==> src/rtl/ttl_bus_pkg.sv <==
// Shared constants and helpers for the TTL bus receiver slice.
// Optional feature macro used by the receiver: BUS_FLOAT_CHECK_EN.
package ttl_bus_pkg;

  localparam int BUS_WIDTH_DEFAULT  = 8;
  localparam int FIFO_DEPTH_DEFAULT = 2;

  // Per-cycle decisions taken by the receiver at each Clk rise.
  typedef struct packed {
    logic push;
    logic pop;
    logic drop;
  } load_ctrl_t;

  // Ceiling log2, never below 1 so that pointer vectors stay legal.
  function automatic int clog2(input int value);
    int result;
    result = 0;
    for (int v = value - 1; v > 0; v = v >> 1) begin
      result++;
    end
    return (result < 1) ? 1 : result;
  endfunction

endpackage

==> src/rtl/ttl_bus_rx_fifo.sv <==
// Receive FIFO: storage, wrapping pointers, occupancy count, Full, and the
// registered head-of-queue output stage (no write-to-read bypass).
module ttl_bus_rx_fifo
  import ttl_bus_pkg::*;
#(
  parameter int WIDTH = BUS_WIDTH_DEFAULT,
  parameter int DEPTH = FIFO_DEPTH_DEFAULT
) (
  input  logic             clk,
  input  logic             rst_n,
  input  logic             push,
  input  logic             pop,
  input  logic [WIDTH-1:0] din,
  output logic [WIDTH-1:0] dout,
  output logic             dout_valid,
  output logic             full
);

  localparam int AW = clog2(DEPTH);
  localparam int CW = clog2(DEPTH + 1);

  logic [WIDTH-1:0] mem [DEPTH];

  logic [AW-1:0]    wr_q, wr_d;
  logic [AW-1:0]    rd_q, rd_d;
  logic [CW-1:0]    count_q, count_d;
  logic [CW-1:0]    held;
  logic [WIDTH-1:0] dout_q, dout_d;
  logic             dout_valid_q, dout_valid_d;

  always_comb begin
    wr_d    = wr_q;
    rd_d    = rd_q;
    count_d = count_q;
    if (push) wr_d = wr_q + AW'(1);
    if (pop)  rd_d = rd_q + AW'(1);
    case ({push, pop})
      2'b10:   count_d = count_q + CW'(1);
      2'b01:   count_d = count_q - CW'(1);
      default: count_d = count_q;
    endcase
    // Entries already in storage after this edge's pop; this edge's write is not visible yet.
    held         = pop ? (count_q - CW'(1)) : count_q;
    dout_valid_d = (held != '0);
    dout_d       = dout_valid_d ? mem[rd_d] : dout_q;
  end

  always_ff @(posedge clk) begin
    if (push) mem[wr_q] <= din;
  end

  always_ff @(posedge clk or negedge rst_n) begin
    if (!rst_n) begin
      wr_q         <= '0;
      rd_q         <= '0;
      count_q      <= '0;
      dout_q       <= '0;
      dout_valid_q <= 1'b0;
    end else begin
      wr_q         <= wr_d;
      rd_q         <= rd_d;
      count_q      <= count_d;
      dout_q       <= dout_d;
      dout_valid_q <= dout_valid_d;
    end
  end

  assign dout       = dout_q;
  assign dout_valid = dout_valid_q;
  assign full       = (count_q == CW'(DEPTH));

endmodule

==> src/rtl/ttl_bus_receiver.sv <==
// Receiving end of the shared tri-state bus: load strobe, FIFO handshake, Ovr/Float flags.
// Define BUS_FLOAT_CHECK_EN to flag and zero Z/X bits sampled from the bus.
module ttl_bus_receiver
  import ttl_bus_pkg::*;
#(
  parameter int WIDTH      = BUS_WIDTH_DEFAULT,
  parameter int DEPTH      = FIFO_DEPTH_DEFAULT,
  parameter int DELAY_RISE = 0,
  parameter int DELAY_FALL = 0
) (
  input  logic             Clk,
  input  logic             Clear_bar,
  input  logic [WIDTH-1:0] D,
  input  logic             LD_bar,
  output logic [WIDTH-1:0] Q,
  output logic             Q_valid,
  input  logic             Q_ready,
  output logic             Full,
  output logic             Ovr,
  input  logic             Ovr_clr,
  output logic             Float
);

  load_ctrl_t       ctrl;
  logic [WIDTH-1:0] d_store;
  logic [WIDTH-1:0] q_int;
  logic             q_valid_int;
  logic             full_int;
  logic             ovr_q, ovr_d;
  logic             float_q;

  always_comb begin
    ctrl      = '0;
    ctrl.pop  = q_valid_int && Q_ready;
    ctrl.push = !LD_bar && (!full_int || ctrl.pop);
    ctrl.drop = !LD_bar && full_int && !ctrl.pop;
  end

  // A coincident overrun beats the clear request.
  always_comb begin
    ovr_d = ovr_q;
    if (ctrl.drop)    ovr_d = 1'b1;
    else if (Ovr_clr) ovr_d = 1'b0;
  end

  always_ff @(posedge Clk or negedge Clear_bar) begin
    if (!Clear_bar) ovr_q <= 1'b0;
    else            ovr_q <= ovr_d;
  end

`ifdef BUS_FLOAT_CHECK_EN
  logic float_d;
  logic bus_has_float;

  for (genvar gi = 0; gi < WIDTH; gi++) begin : g_sanitize
    assign d_store[gi] = (D[gi] === 1'b1);
  end

  assign bus_has_float = $isunknown(D);

  always_comb begin
    float_d = float_q | (ctrl.push & bus_has_float);
  end

  always_ff @(posedge Clk or negedge Clear_bar) begin
    if (!Clear_bar) float_q <= 1'b0;
    else            float_q <= float_d;
  end

  always_ff @(posedge Clk) begin
    if (Clear_bar && ctrl.push && bus_has_float)
      $display("%0t ttl_bus_receiver: floating bus sampled, D=%b", $time, D);
  end
`else
  assign d_store = D;
  assign float_q = 1'b0;
`endif

  ttl_bus_rx_fifo #(
    .WIDTH (WIDTH),
    .DEPTH (DEPTH)
  ) u_fifo (
    .clk        (Clk),
    .rst_n      (Clear_bar),
    .push       (ctrl.push),
    .pop        (ctrl.pop),
    .din        (d_store),
    .dout       (q_int),
    .dout_valid (q_valid_int),
    .full       (full_int)
  );

  // Board-level propagation delays only exist in simulation models with non-zero settings.
  if ((DELAY_RISE == 0) && (DELAY_FALL == 0)) begin : g_out_direct
    assign Q       = q_int;
    assign Q_valid = q_valid_int;
    assign Full    = full_int;
    assign Ovr     = ovr_q;
    assign Float   = float_q;
  end else begin : g_out_delayed
    assign #(DELAY_RISE, DELAY_FALL) Q       = q_int;
    assign #(DELAY_RISE, DELAY_FALL) Q_valid = q_valid_int;
    assign #(DELAY_RISE, DELAY_FALL) Full    = full_int;
    assign #(DELAY_RISE, DELAY_FALL) Ovr     = ovr_q;
    assign #(DELAY_RISE, DELAY_FALL) Float   = float_q;
  end

endmodule

==> config.mk <==
export PLATFORM = asap7
export DESIGN_NAME = ttl_bus_receiver
export DESIGN_NICKNAME = d
export VERILOG_FILES = /design/src/rtl/ttl_bus_pkg.sv /design/src/rtl/ttl_bus_rx_fifo.sv /design/src/rtl/ttl_bus_receiver.sv
export SDC_FILE = /design/constraint.sdc
export NUM_CORES = 1
export LEC_CHECK = 0
export ABC_CLOCK_PERIOD_IN_PS = 160
export BUFFER_PORTS_ARGS = -buffer_cell BUFx2_ASAP7_75t_R
export CORE_ASPECT_RATIO = 1.75
export CORE_MARGIN = 1.5
export CORE_UTILIZATION = 53
export CORNER = BC
export CTS_CLUSTER_SIZE = 25
export DETAILED_ROUTE_END_ITERATION = 16
export GPL_ROUTABILITY_DRIVEN = 0
export HOLD_SLACK_MARGIN = 5.0
export PLACE_DENSITY = 0.83
export SYNTH_ARGS = -nofsm -noshare
export SYNTH_HDL_FRONTEND = slang
export SYNTH_SLANG_ARGS = --single-unit
==> constraint.sdc <==
# times in ps, capacitances in fF
create_clock -name Clk -period 160 [get_ports Clk]
set_input_delay 16 -clock Clk [delete_from_list [all_inputs] [get_ports Clk]]
set_output_delay 16 -clock Clk [all_outputs]
set_load 1 [all_outputs]
# Word-level counts from Yosys, hierarchy flattened
# Memories as Yosys holds them, arrays and structs flattened. A register that Yosys moved wholly into a read port is not among the register bits.
# Index checks and enable logic that the tools add are counted.
# W data, S select, Z words.
totals:
  ff_bits: 6
  mem_bits_rw: 16
  in_bits: 13
  out_inout_bits: 12
  elab_cells: 32
  memories: 1
classes:
  addsub: 4
  n_eq_ne: 3
  n_mux: 7
  n_reduce_logical: 12
memory_table:
  columns: ["name", "words", "word_bits", "rd", "rd_ports_with_merged_regs", "write_ports", "line_no", "rtl"]
  rows:
  - ["u_fifo.mem", 2, 8, 1, 1, 1, "ttl_bus_rx_fifo.sv:22", "logic [WIDTH-1:0] mem [DEPTH];"]
op_table:
  columns: ["operator", "count"]
  rows:
  - ["$reduce_bool A2 Y1", 3]
  - ["$mux W1", 5]
  - ["$eq A2 B2 Y1 const B", 2]
  - ["$logic_and A1 B1 Y1", 4]
  - ["$logic_not A1 Y1", 4]
  - ["$pmux W2 S2", 1]
  - ["$add A1 B1 Y1 const B", 2]
  - ["$add A2 B1 Y2 const B", 1]
  - ["$eq A2 B1 Y1 const B", 1]
  - ["$mux W2", 1]
  - ["$sub A2 B1 Y2 const B", 1]
  - ["$logic_or A1 B1 Y1", 1]

# Logic depth before layout (Yosys ltp)
# Gate-level depths: netlist of run 1.
depth:
  ltp_word: 6
  mapped_depth: 7
  mapped_depth_nobuf: 4

# Hierarchy
# Synthesis of run 1 repeated with hierarchy kept, for this count alone.
unflattened:
  cells_unflattened: 133
  hier_area_um2: 19.041
modules_own_cells:
  columns: ["mod", "instances", "cells_each", "area_each_um2", "seq_area_each_um2"]
  rows:
  - ["ttl_bus_rx_fifo", 1, 122, 17.933, 9.594]
  - ["ttl_bus_receiver", 1, 11, 1.108, 0.379]

# Worst setup path before layout of run 1
# OpenSTA, ideal clock, no wires.
synth_timing:
  kind: "register -> register"
  start: "reg u_fifo.count_q[0]"
  end: "mem u_fifo.mem[1][0] in the netlist's numbering"
  setup_time_ps: 15.1
  t_arrival_ps: 156.5
  setup_slack_ps: -11.7
  path_stages_with_launch: 5
  n_path_buf: 1
  synth_period_minus_slack_ps: 171.7
  path_cell_list: "DFFASRHQNx1 OA211x2 BUFx6f NOR3x1 OA21x2"
synth_via:
  elab_chain_len: 6
synth_rtl:
  columns: ["element", "line_no", "rtl"]
  rows:
  - ["start, declared", "ttl_bus_rx_fifo.sv:26", "logic [CW-1:0] count_q, count_d;"]
  - ["start signal, assigned", "ttl_bus_rx_fifo.sv:62", "count_q <= count_d;"]
  - ["$eq A2 B2 Y1", "ttl_bus_rx_fifo.sv:70", "assign full = (count_q == CW'(DEPTH));"]
  - ["$logic_not A1 Y1", "ttl_bus_receiver.sv:35", "ctrl.push = !LD_bar && (!full_int || ctrl.pop);"]
  - ["$logic_or A1 B1 Y1", "ttl_bus_receiver.sv:35", null]
  - ["$logic_and A1 B1 Y1", "ttl_bus_receiver.sv:35", null]
  - ["$mux W1", "ttl_bus_rx_fifo.sv:49", "if (push) mem[wr_q] <= din;"]
  - ["$mux W1 (not written as such)", "ttl_bus_rx_fifo.sv:49", null]
  - ["end, declared", "ttl_bus_rx_fifo.sv:22", null]
# No other way between the ends.

# Worst setup path in the final report of run 1
layout_timing:
  start: "reg u_fifo.dout_valid_q, in the netlist u_fifo.dout_valid"
  end: "reg u_fifo.dout_q[1], in the netlist u_fifo.dout[1] (read register of u_fifo.mem)"
layout_via:
  elab_chain_len: 3
  word_cells_on_any_way: 4
  classes_between: "mux: 2; reduce/logical: 2"
layout_rtl:
  columns: ["element", "line_no", "rtl"]
  rows:
  - ["start, declared", "ttl_bus_rx_fifo.sv:29", "logic dout_valid_q, dout_valid_d;"]
  - ["start signal, assigned", "ttl_bus_rx_fifo.sv:64", "dout_valid_q <= dout_valid_d;"]
  - ["$logic_and A1 B1 Y1 *", "ttl_bus_receiver.sv:34", "ctrl.pop = q_valid_int && Q_ready;"]
  - ["$mux W2", "ttl_bus_rx_fifo.sv:43", "held = pop ? (count_q - CW'(1)) : count_q;"]
  - ["$reduce_bool A2 Y1", "ttl_bus_rx_fifo.sv:44", "dout_valid_d = (held != '0);"]
  - ["end, declared", "ttl_bus_rx_fifo.sv:28", "logic [WIDTH-1:0] dout_q, dout_d;"]
# Every way passes the cells marked *; elsewhere a longest branch is shown, timed or not.
# A chain may end at the register's enable or synchronous reset.

==> results.md, run 1 <==
- Fin util: 68.09%
- Clk pin slew, worst setup/hold paths: 25 ps
- Fmax: between 6 and 7 GHz
- Rows: 35
- Sequential power share: roughly 29%
- Remaining global-route overflow: 0
- I/O Buffers: 23
- Vias in the first global route: a little under 2,000
- VDD IR max: ~0.022 V
- Antenna Nets Post-Route: 0
- FF-to-FF End: u_fifo.dout[1]$_DFFE_PN0P_
- Worst EP required: between 150 and 200 ps
- Initial Util: between 50% and 60%
- Htree depth: 2
- Startpoint types: register
- First-pass GRT wire length: approximately 840 um
- Area Growth Syn to Fin: 26.35%
- Slack of the worst reg-to-reg path: -3 ps
- Pre-CTS setup slack: -3.911 ps
- Switching power: slightly above 0.7 mW
- Min Tclk post-route: ~160 ps
- Largest net degree at the start of global routing: 20
- Min-Delay Path Class: primary input to register
- CTS root buffer: BUFx2
- Layout Cells excl Fill: 327
- Clock Latency Late Sink: 38 ps
- CTS buffer count: 5
- Leak: 19.51 nW
- Net Sw Frac: ~35%
- Ant diodes: 0
- Gr usage total: between 5 and 6%
- Yosys cell types: 28
- Asr flop ratio synth: a little under half
- Layout cell share with drive strength beyond 1: about 46%
- Full die area: 106.5 um2
- Fillcell total: between 200 and 300
- Initial drt markers: 30
- Clk buf depth: 2
- Dpl hpwl: around 380 um
- Syn Area/Cell: around 0.14 um2
- Ranking of synthesized cells by area: DFFASRHQNx1, DFFHQNx1, AO211x2
- Register bit total from synthesis: 30
- Total power: 2.052 mW
- DRC violations left: 0
- Clk sink count: 30
- Wire per inst: approximately 1.5 um
- CTS tree: done
- Worst Tran Pin Value: 45.69 ps
- Logic pwr share: a little under three fifths
- PD cells: between 50,000 and 60,000 nW/um2
- FF+latch area: 9.973 um2
- Slew headroom: a little under nine tenths
- Worst Setup SP: u_fifo.dout_valid$_DFF_PN0_
- End point of the critical path: u_fifo.dout[1]$_DFFE_PN0P_
- Ports: 25
- Nets: roughly 270
- RSZ-0062 raised after global routing: yes
- Failing checks: setup timing
- Share of the synthesized area in the top cell type: approximately a fifth
- Clock share of power: 15.7%
- R2R Path Start: u_fifo.dout_valid$_DFF_PN0_
- Core ar.: just over 50 um2
- Die Wd: ~8.5 um
- Total of max-cap violations: 0
- Crit end category: register
- Count leader, synth: OR4x1
- Cell Count Post-Placement: ~300
- PnR worst setup slack: -3.040 ps
- Int Pwr: 1.324 mW
- Total wire length: about 500 um
- Multi-input logic area: ~15 um2
- Top FF cell, synth: DFFHQNx1
- Sequential-to-total area share from yosys stat: ~36%
- Via count: 1,958
- Synth area leader: DFFASRHQNx1
- Ys Warns: 1
- Worst Skew: 4.005 ps
- Critical path type: register to register
- Final period util: 101.9%
- Via density: between 5 and 6
- Crit-path max FO: 8
- Die height: ~13 um
- Cells after Synth: around 200
- Setup TNS: -11.31 ps
- Worst Path Arrival: approximately 190 ps
- Status: finished with violations
- Final Hold Viols: 0
- First-pass iteration count of the detailed router: 2
- Finish-stage setup viols: 13
- Most frequent cells after synthesis: OR4x1, INVx1, OA21x2
- FF-to-FF path depth: 5
- Synth Cell Area: about 28 um2
- Slew Limit Fails: 0
## cells by family (layout without fill, tap and decap cells)
| logic type | after synthesis | count (layout) | share of synthesized area [%] |
|---|---|---|---|
| and+or+nand+nor | 56 | 57 | 20.31 |
| DFF | 30 | 30 | 35.91 |
| buffers and inverters | 53 | 94 | 13.18 |
| other | 2 | 15 | 0.3150 |
| AOI/OAI and AO/OA | 57 | 58 | 28.50 |
| xor gates and xnor gates | 3 | 3 | 1.785 |
## cells in the final DEF, fill, tap and decap left out, types with 8 or more instances in the layout
cell type / synthesis / final
TIEHIx1: 1 / 14
BUFx2: 11 / 35
OR4x1: 33 / 33
OA21x2: 25 / 25
DFFHQNx1: 16 / 16
NAND2x1: 8 / 8
AO211x2: 16 / 16
INVx1: 29 / 29
BUFx6f: 3 / 11
BUFx3: 3 / 12
AND4x1: 8 / 8
AO21x1: 11 / 10
DFFASRHQNx1: 14 / 14
## registers in the layout, summed over array words and instances, names as in the netlist
name               count
Ovr                    1
u_fifo.count_q         2
u_fifo.dout            8
u_fifo.dout_valid      1
u_fifo.mem            16
u_fifo.rd_q            1
u_fifo.wr_q            1
## critical path, stage by stage (launching register included)
cell	delay [ps]
DFFASRHQNx1	55
INVx2	16
BUFx6f	18
AO211x2	21
AND4x1	21
OA21x2	16
## through the flow
stage / cell area (um2) / hold WS, ps
floorplan: 28.53 / -0.9035
finish: 35.09 / 10.66
detailed placement: 31.89 / 19.87
CTS: 34.38 / 9.787
global route: 35.09 / 8.955
global placement: 31.89 / 19.65
## power groups by stage
stage,clock [mW],sequential [mW],combinational (mW)
after floorplan,0,0.606,0.903
after global placement,0,0.606,1.03
after detailed placement,0,0.609,1.04
after CTS,0.323,0.597,1.10
after global routing,0.332,0.605,1.19
final,0.321,0.597,1.13
## final cells by class
class / instances / share of cell area [%]
multi-input cells: 118 / 42.04
flip-flops and latches: 30 / 28.42
repair buffers: 53 / 13.79
well taps: 70 / 5.816
inverters: 33 / 4.321
clock buffers: 7 / 3.531
tie cells: 15 / 1.870
clock inverters: 1 / 0.2077
## how the worst min path moves through the flow
stage | startpoint | endpoint | slack (ps) | cells after the start
floorplan | Clear_bar | Ovr$_DFFE_PN0P_ | -0.9 | 0
global placement | Clear_bar | u_fifo.wr_q$_DFFE_PN0P_ | 20 | 1
detailed placement | Clear_bar | u_fifo.wr_q$_DFFE_PN0P_ | 20 | 1
CTS | D[5] | u_fifo.mem[1][5]$_DFFE_PP_ | 10 | 3
global route | D[5] | u_fifo.mem[0][5]$_DFFE_PP_ | 9 | 3
finish | D[6] | u_fifo.mem[1][6]$_DFFE_PP_ | 11 | 3
## per-layer routing
metal	share of wire, %	up-vias	wire [um]	GRT usage (%)
M7	0	-	0	0
M4	7.0	12	35	1.940
M3	56	61	282	13.45
M2	33	1081	167	10.92
M5	2.8	0	14	2.332
M6	0	0	0	0
M1	-	804	-	-
## repair_timing
action / CTS / global route
pin swaps: 6 / 2
setup buffers: 2 / 2
setup endpoints to repair: 20 / 27
hold buffers: 7 / 0
resized for setup: 9 / 2
gates cloned: 3 / 1
hold endpoints to repair: 15 / 0
(Power assumes the default switching activity.)
==> run 2, diff against run 1 <==
--- a/config.mk
+++ b/config.mk
@@ -5,17 +5,17 @@
 export SDC_FILE = /design/constraint.sdc
 export NUM_CORES = 1
 export LEC_CHECK = 0
-export ABC_CLOCK_PERIOD_IN_PS = 160
+export ABC_CLOCK_PERIOD_IN_PS = 190
 export BUFFER_PORTS_ARGS = -buffer_cell BUFx2_ASAP7_75t_R
 export CORE_ASPECT_RATIO = 1.75
 export CORE_MARGIN = 1.5
-export CORE_UTILIZATION = 53
+export CORE_UTILIZATION = 55
 export CORNER = BC
 export CTS_CLUSTER_SIZE = 25
 export DETAILED_ROUTE_END_ITERATION = 16
 export GPL_ROUTABILITY_DRIVEN = 0
 export HOLD_SLACK_MARGIN = 5.0
-export PLACE_DENSITY = 0.83
+export PLACE_DENSITY = 0.82
 export SYNTH_ARGS = -nofsm -noshare
 export SYNTH_HDL_FRONTEND = slang
 export SYNTH_SLANG_ARGS = --single-unit
==> constraint.sdc (replaced) <==
# times in ps, capacitances in fF
create_clock -name Clk -period 190 [get_ports Clk]
set_input_delay 19 -clock Clk [delete_from_list [all_inputs] [get_ports Clk]]
set_output_delay 19 -clock Clk [all_outputs]
set_load 1 [all_outputs]
==> run 2 against run 1 <==
Net effect: the run now ends clean; global-route usage about the same; count of clock-buffer cells in the layout is the same; sequential power shrank 15%; largest cell class unchanged; sequential share of layout area rose by 2.5 points; non-clock buffer count shrank 13; largest power group unchanged; hold slack got worse by 3.7 ps; routed wire length is 4.2% lower; critical path depth down 1; sequential cell count unchanged; worst setup slack better by 19 ps; critical path type is now register to primary output; clock skew fell by 0.52 ps.
==> results.md, run 2 (synthesis results as in run 1) <==
- Status: finished, final reports clean
- FF-to-FF path depth: 5 (unchanged)
- Area Growth Syn to Fin: 16.17%
- CP Cell Sequence: INVx2, BUFx3, AND2x2, BUFx2
- Gr usage total: 5.951% (-0.010 points)
- Total of max-cap violations: 0 (unchanged)
- Crit-path max FO: 11 (+3)
- I/O Buffers: 23 (unchanged)
- Total wire length: 479 um (-4.2%)
- Worst Hold End: Ovr$_DFFE_PN0P_
- Final period util: ~92%
- Slack of the worst reg-to-reg path: 17 ps (+20 ps)
- Crit path max-delay family: flip-flops
- CTS tree: done
- Layout Cells excl Fill: 310 (-5.2%)
- Commonest non-fill, non-tap cells in the layout: OR4x1, BUFx2, INVx1, OA21x2
- Slowest cell on the critical path: DFFASRHQNx1
- Wire per inst: 1.545 um (+1.1%)
- Clk sink count: 30 (unchanged)
- Worst Skew: 3.482 ps (-0.5234 ps)
- Largest register by flop count: u_fifo.mem
- Vias in the first global route: 1,819 (-8.5%)
- Slew headroom: 79.24% (-6.5 points)
- Dpl hpwl: 373.1 um (-2.0%)
- R2R Path Start: u_fifo.dout_valid$_DFF_PN0_
- Critical path type: register to primary output
- Worst Tran Pin Value: 66.44 ps (+20.75 ps)
- Final Hold Viols: 0 (unchanged)
- CP Buf/Inv Count: 3 (+1)
- Startpoint types: register
- Antenna Nets Post-Route: 0 (unchanged)
- Fmax: ~5.7 GHz
- DRC violations left: 0 (unchanged)
- Hold Path Origin: Ovr_clr
- Die Wd: 8.371 um (-1.2%)
- Worst Path Arrival: 155 ps (-32 ps)
- Cell Count Post-Placement: 297 (-2.3%)
- Total power: 1.542 mW (-25%)
- Htree depth: 2 (unchanged)
- Leak: 16.97 nW (-13%)
- CTS buffer count: 5 (unchanged)
- Largest stage delay, worst path: 53 ps (-2 ps)
- Fin util: 65.75% (-2.3 points)
- Via count: 1,892 (-3.4%)
- Clk buf depth: 2 (unchanged)
- Full die area: 103.8 um2 (-2.6%)
- Worst EP required: 171 ps (-13 ps)
- Initial drt markers: 18 (-40%)
- Nets: 254 (-5.6%)
- Setup TNS: 0 ps (+11.31 ps)
- Slew Limit Fails: 0 (unchanged)
- Largest net degree at the start of global routing: 25 (+25%)
- VDD IR max: 0.01974 V (-12%)
- CTS root buffer: BUFx2
- FF-to-FF End: u_fifo.dout[3]$_DFFE_PN0P_
- Min-Delay Path Class: primary input to register
- Core ar.: 49.08 um2 (-4.8%)
- RSZ-0062 raised after global routing: no
- Layout cell share with drive strength beyond 1: 41.32% (-4.6 points)
- Min Hold Slack: 6.914 ps (-3.744 ps)
- Via density: 6.103 (+1.9%)
- First-pass iteration count of the detailed router: 2 (unchanged)
- Crit end category: primary output
- Initial Util: 56.60% (+2.7 points)
- First-pass GRT wire length: 805 um (-4.6%)
- Clk pin slew, worst setup/hold paths: 23 ps (-2 ps)
- Remaining global-route overflow: 0 (unchanged)
- Die height: 12.40 um (-1.4%)
- Ports: 25 (unchanged)
- Finish-stage setup viols: 0 (-13)
- PD cells: 47,780 nW/um2 (-18%)
- Hold Path Depth: 4 (+1)
- Flip-flop count of the largest register after layout: 16 (unchanged)
- Ant diodes: 0 (unchanged)
- # resized after CTS: 0 (-9)
- Clock Latency Late Sink: 37 ps (about the same)
- Rows: 34 (-2.9%)
- Min Tclk post-route: 174.1 ps
==> run 2: cell count changes in the layout (fill, tap and decap cells not counted) <==
| cell | before | now |
|---|---|---|
| AO21x1 | 10 | 11 |
| AO21x2 | 1 | 0 |
| AOI21x1 | 2 | 1 |
| BUFx2 | 35 | 33 |
| BUFx24 | 2 | 1 |
| BUFx4f | 0 | 1 |
| BUFx6f | 11 | 0 |
| NOR3x1 | 0 | 2 |
| NOR3x2 | 3 | 0 |
| OR3x1 | 0 | 1 |
| OR3x2 | 1 | 0 |
==> run 2: cell type report <==
class	instances	area, um2
Clock buffer	7	0.9185
Clock inverter	1	0.07290
Fill cell	289	16.81
Inverter	33	1.516
Multi-Input combinational cell	116	14.06
Sequential cell	30	9.973
Tap cell	68	1.983
Tie cell	15	0.6561
Timing Repair Buffer	40	3.091
==> run 2: report_power, final <==
group	internal [mW]	switching, mW
clock network	0.120	0.0892
logic	0.411	0.411
registers	0.442	0.0680
total	0.973	0.568
==> run 2: metal layers <==
metal  vias to the layer above  routed length (um)  global-route usage (%)
M7                           -                   0                       0
M6                           0                   0                       0
M5                           0                  16                   1.895
M4                          16                  32                   2.090
M3                          67                 265                   13.62
M2                        1036                 165                   10.97
M1                         773                   -                       -
==> run 2: worst max-delay path by stage <==
stage               slack, ps                          to                          start  cells past startpoint
floorplan                  18  u_fifo.mem[1][0]$_DFFE_PP_  u_fifo.count_q[0]$_DFFE_PN0P_                      4
global placement           22  u_fifo.mem[0][3]$_DFFE_PP_  u_fifo.count_q[1]$_DFFE_PN0P_                      5
detailed placement         20  u_fifo.mem[1][1]$_DFFE_PP_  u_fifo.count_q[1]$_DFFE_PN0P_                      5
CTS                        16                        Full  u_fifo.count_q[1]$_DFFE_PN0P_                      4
global route               10                        Full  u_fifo.count_q[1]$_DFFE_PN0P_                      4
finish                     16                        Full  u_fifo.count_q[1]$_DFFE_PN0P_                      4
==> run 2: stage by stage <==
| step | instance area [um2] | setup slack (ps) |
|---|---|---|
| 3_3_place_gp | 30.91 | 21.83 |
| 4_1_cts | 32.19 | 16.03 |
| 2_1_floorplan | 28.34 | 18.34 |
| 6_report | 32.27 | 15.95 |
| 5_1_grt | 32.27 | 9.821 |
| 3_5_place_dp | 30.91 | 20.10 |
==> run 2: worst register-to-register path: cells and delay by family, from the launching register on <==
kind / cells / stage delay (ps)
AND/OR/NAND/NOR: 1 / 22
AO/OA/AOI/OAI: 2 / 45
flip-flops: 1 / 55
buffers and inverters: 2 / 38
==> run 2: repair_timing <==
action                                 4_1_cts  5_1_grt
setup buffers                                0        0
hold buffers                                 4        1
endpoints found under the hold margin       15        3
==> run 3, diff against run 2 <==
--- a/config.mk
+++ b/config.mk
@@ -5,6 +5,7 @@
 export SDC_FILE = /design/constraint.sdc
 export NUM_CORES = 1
 export LEC_CHECK = 0
+export ABC_AREA = 1
 export ABC_CLOCK_PERIOD_IN_PS = 190
 export BUFFER_PORTS_ARGS = -buffer_cell BUFx2_ASAP7_75t_R
 export CORE_ASPECT_RATIO = 1.75
@@ -15,7 +16,7 @@
 export DETAILED_ROUTE_END_ITERATION = 16
 export GPL_ROUTABILITY_DRIVEN = 0
 export HOLD_SLACK_MARGIN = 5.0
-export PLACE_DENSITY = 0.82
+export PLACE_DENSITY = 0.83
 export SYNTH_ARGS = -nofsm -noshare
 export SYNTH_HDL_FRONTEND = slang
 export SYNTH_SLANG_ARGS = --single-unit
==> run 3 against run 2 <==
Net effect: final cell count is 13% lower; via count is 23% lower; worst setup slack worse by 11 ps; cell area down 9.0%; register-to-register slack worse by 12 ps.
==> results.md, run 3 <==
- Status: finished, final reports clean
- Via count: 1,454 (-23%)
- Top FF cell, synth: DFFHQNx1
- Synth area leader: DFFASRHQNx1
- Setup TNS: 0 ps (unchanged)
- First-pass GRT wire length: 670 um (-17%)
- Clock Latency Late Sink: 37 ps (about the same)
- Slowest cell on the critical path: DFFASRHQNx1
- Pre-CTS setup slack: 10.75 ps (-9.353 ps)
- Crit end category: register
- Syn Area/Cell: 0.1578 um2 (+14%)
- CTS root buffer: BUFx2
- Cells after Synth: 150 (-25%)
- Share of the synthesized area in the top cell type: 22.43% (+3.3 points)
- Remaining global-route overflow: 0 (unchanged)
- I/O Buffers: 23 (unchanged)
- Slack of the worst reg-to-reg path: 5 ps (-12 ps)
- Setup repair bufs after CTS: 0 (unchanged)
- Worst EP required: 214 ps (+43 ps)
- Worst Path Arrival: 208 ps (+53 ps)
- Initial drt markers: 17 (-1)
- Count leader, synth: NAND3x1
- Clock share of power: 12.3% (-1.3 points)
- Ranking of synthesized cells by area: DFFASRHQNx1, DFFHQNx1, NAND3x1
- Total wire length: 389 um (-19%)
- CTS tree: done
- Flip-flop count of the largest register after layout: 16 (unchanged)
- Sequential-to-total area share from yosys stat: 42.14% (+6.2 points)
- Clk pin slew, worst setup/hold paths: 21 ps (-2 ps)
- Clk sink count: 30 (unchanged)
- PnR worst setup slack: 5.381 ps (-10.57 ps)
- Ports: 25 (unchanged)
- Finish-stage setup viols: 0 (unchanged)
- Nets: 219 (-14%)
- Core ar.: 41.13 um2 (-16%)
- CTS buffer count: 5 (unchanged)
- PD cells: 46,750 nW/um2 (-2.2%)
- Htree depth: 2 (unchanged)
- Slew Limit Fails: 0 (unchanged)
- Leak: 14.35 nW (-15%)
- Min-Delay Path Class: primary input to async pin
- Switching power: 0.6006 mW (+5.6%)
- Ys Warns: 1 (unchanged)
- Post-route cell area: 29.35 um2 (-9.0%)
- Fmax: 5.417 GHz (-5.7%)
- Yosys cell types: 21 (-25%)
- Hold Buf Count CTS: 11 (+7)
- Cell Count Post-Placement: 250 (-16%)
- Asr flop ratio synth: 46.67% (unchanged)
- Antenna Nets Post-Route: 0 (unchanged)
- Clk buf depth: 2 (unchanged)
- Total of max-cap violations: 0 (unchanged)
- CP Cell Sequence: INVx6, NAND2x2, AOI21x1, BUFx3, XOR2x2
- Most frequent cells after synthesis: NAND3x1, OAI21x1, AOI21x1
- # resized after CTS: 0 (unchanged)
- VDD IR max: 0.01451 V (-26%)
- Fin util: 71.36% (+5.6 points)
- Critical path type: register to register
- Logic pwr share: 49.0% (-4.3 points)
- Min Hold Slack: 7.103 ps (+0.1889 ps)
- Die height: 11.68 um (-5.8%)
- Crit-path max FO: 9 (-2)
- Startpoint types: register
- Via density: 5.405 (-11%)
- Worst Skew: 3.402 ps (-0.07986 ps)
- Vias in the first global route: 1,508 (-17%)
- Slew headroom: 74.39% (-4.8 points)
- Gr usage total: 5.688% (-0.26 points)
- Wire per inst: 1.446 um (-6.4%)
- DRC violations left: 0 (unchanged)
- Net Sw Frac: 43.77% (+6.9 points)
- Most common cell after layout, fill and taps aside: BUFx2
- Largest register by flop count: u_fifo.mem
- Int Pwr: 0.7716 mW (-21%)
- Total power: 1.372 mW (-11%)
- First-pass iteration count of the detailed router: 3 (+1)
- Full die area: 92.93 um2 (-10%)
- Sequential power share: 38.7% (+5.6 points)
- Initial Util: 57.53% (+0.94 points)
- Final period util: 97.17% (+5.6 points)
- Area Growth Syn to Fin: 24.03%
- Largest stage delay, worst path: 66 ps (+13 ps)
- Layout Cells excl Fill: 269 (-13%)
- Fillcell total: 216 (-25%)
- Largest net degree at the start of global routing: 15 (-40%)
- DP Area: 27.76 um2 (-10%)
- Worst Tran Pin Value: 81.94 ps (+15.50 ps)
- Commonest non-fill, non-tap cells in the layout: BUFx2, NAND3x1, OAI21x1, AOI21x1, DFFHQNx1
- CP Buf/Inv Count: 2 (-1)
- Synth Cell Area: 23.66 um2 (-15%)
- Layout cell share with drive strength beyond 1: 28.99% (-12 points)
- Min Tclk post-route: 184.6 ps (+10.57 ps)
- Crit path max-delay family: flip-flops
- Ant diodes: 0 (unchanged)
- Dpl hpwl: 338.3 um (-9.3%)
- Die Wd: 7.958 um (-4.9%)
- Register bit total from synthesis: 30 (unchanged)
- Rows: 31 (-8.8%)
- RSZ-0062 raised after global routing: no
- Final Hold Viols: 0 (unchanged)
==> run 3: final cells by class <==
class	instances	area [um2]	area share, %
Clock buffer	8	0.7873	2.683
Inverter	17	0.8602	2.931
Sequential cell	30	9.973	33.98
Tie cell	15	0.6561	2.235
Multi-Input combinational cell	96	12.17	41.48
Tap cell	62	1.808	6.160
Timing Repair Buffer	41	3.091	10.53
==> run 3: metal layers <==
layer | share of wire, % | up-vias | track usage (%) | routed length [um]
M6 | 0 | 0 | 0 | 0
M7 | 0 | - | 0 | 0
M3 | 59 | 51 | 13.31 | 228
M5 | 3.6 | 0 | 2.224 | 14
M2 | 32 | 790 | 9.887 | 123
M4 | 5.4 | 15 | 1.671 | 21
M1 | - | 598 | - | -
==> run 3: worst register-to-register path, delay by kind of cell, from the launching register on <==
family	cells	stage delay (ps)
xor gates and xnor gates	1	28
and+or+nand+nor	1	19
DFF	1	66
buffers and inverters	2	39
AOI/OAI and AO/OA	1	19
==> run 3: logic make-up after synthesis <==
family,count (synthesis),share of synthesized area (%)
compound gates,46,22.67
simple gates,47,26.74
buf+inv,22,6.038
flops,30,42.14
xor+xnor,3,2.033
other cells,2,0.3697
==> run 3: final timing paths <==
check                                            start                          to  cells past startpoint
min in group Clk                               Ovr_clr             Ovr$_DFFE_PN0P_                      4
setup reg to reg           u_fifo.dout_valid$_DFF_PN0_     u_fifo.wr_q$_DFFE_PN0P_                      5
setup / recovery           u_fifo.dout_valid$_DFF_PN0_     u_fifo.wr_q$_DFFE_PN0P_                      5
hold reg to reg             u_fifo.mem[0][4]$_DFFE_PP_  u_fifo.mem[0][4]$_DFFE_PP_                      1
hold / removal                               Clear_bar     u_fifo.wr_q$_DFFE_PN0P_                      3
max in group asynchronous                    Clear_bar  u_fifo.dout[1]$_DFFE_PN0P_                      3
==> run 3: power groups by stage <==
stage	registers [mW]	logic (mW)	clock network, mW
detailed placement	0.542	0.673	0
global placement	0.537	0.660	0
finish	0.531	0.672	0.169
floorplan	0.534	0.557	0
global route	0.539	0.707	0.175
CTS	0.533	0.679	0.169
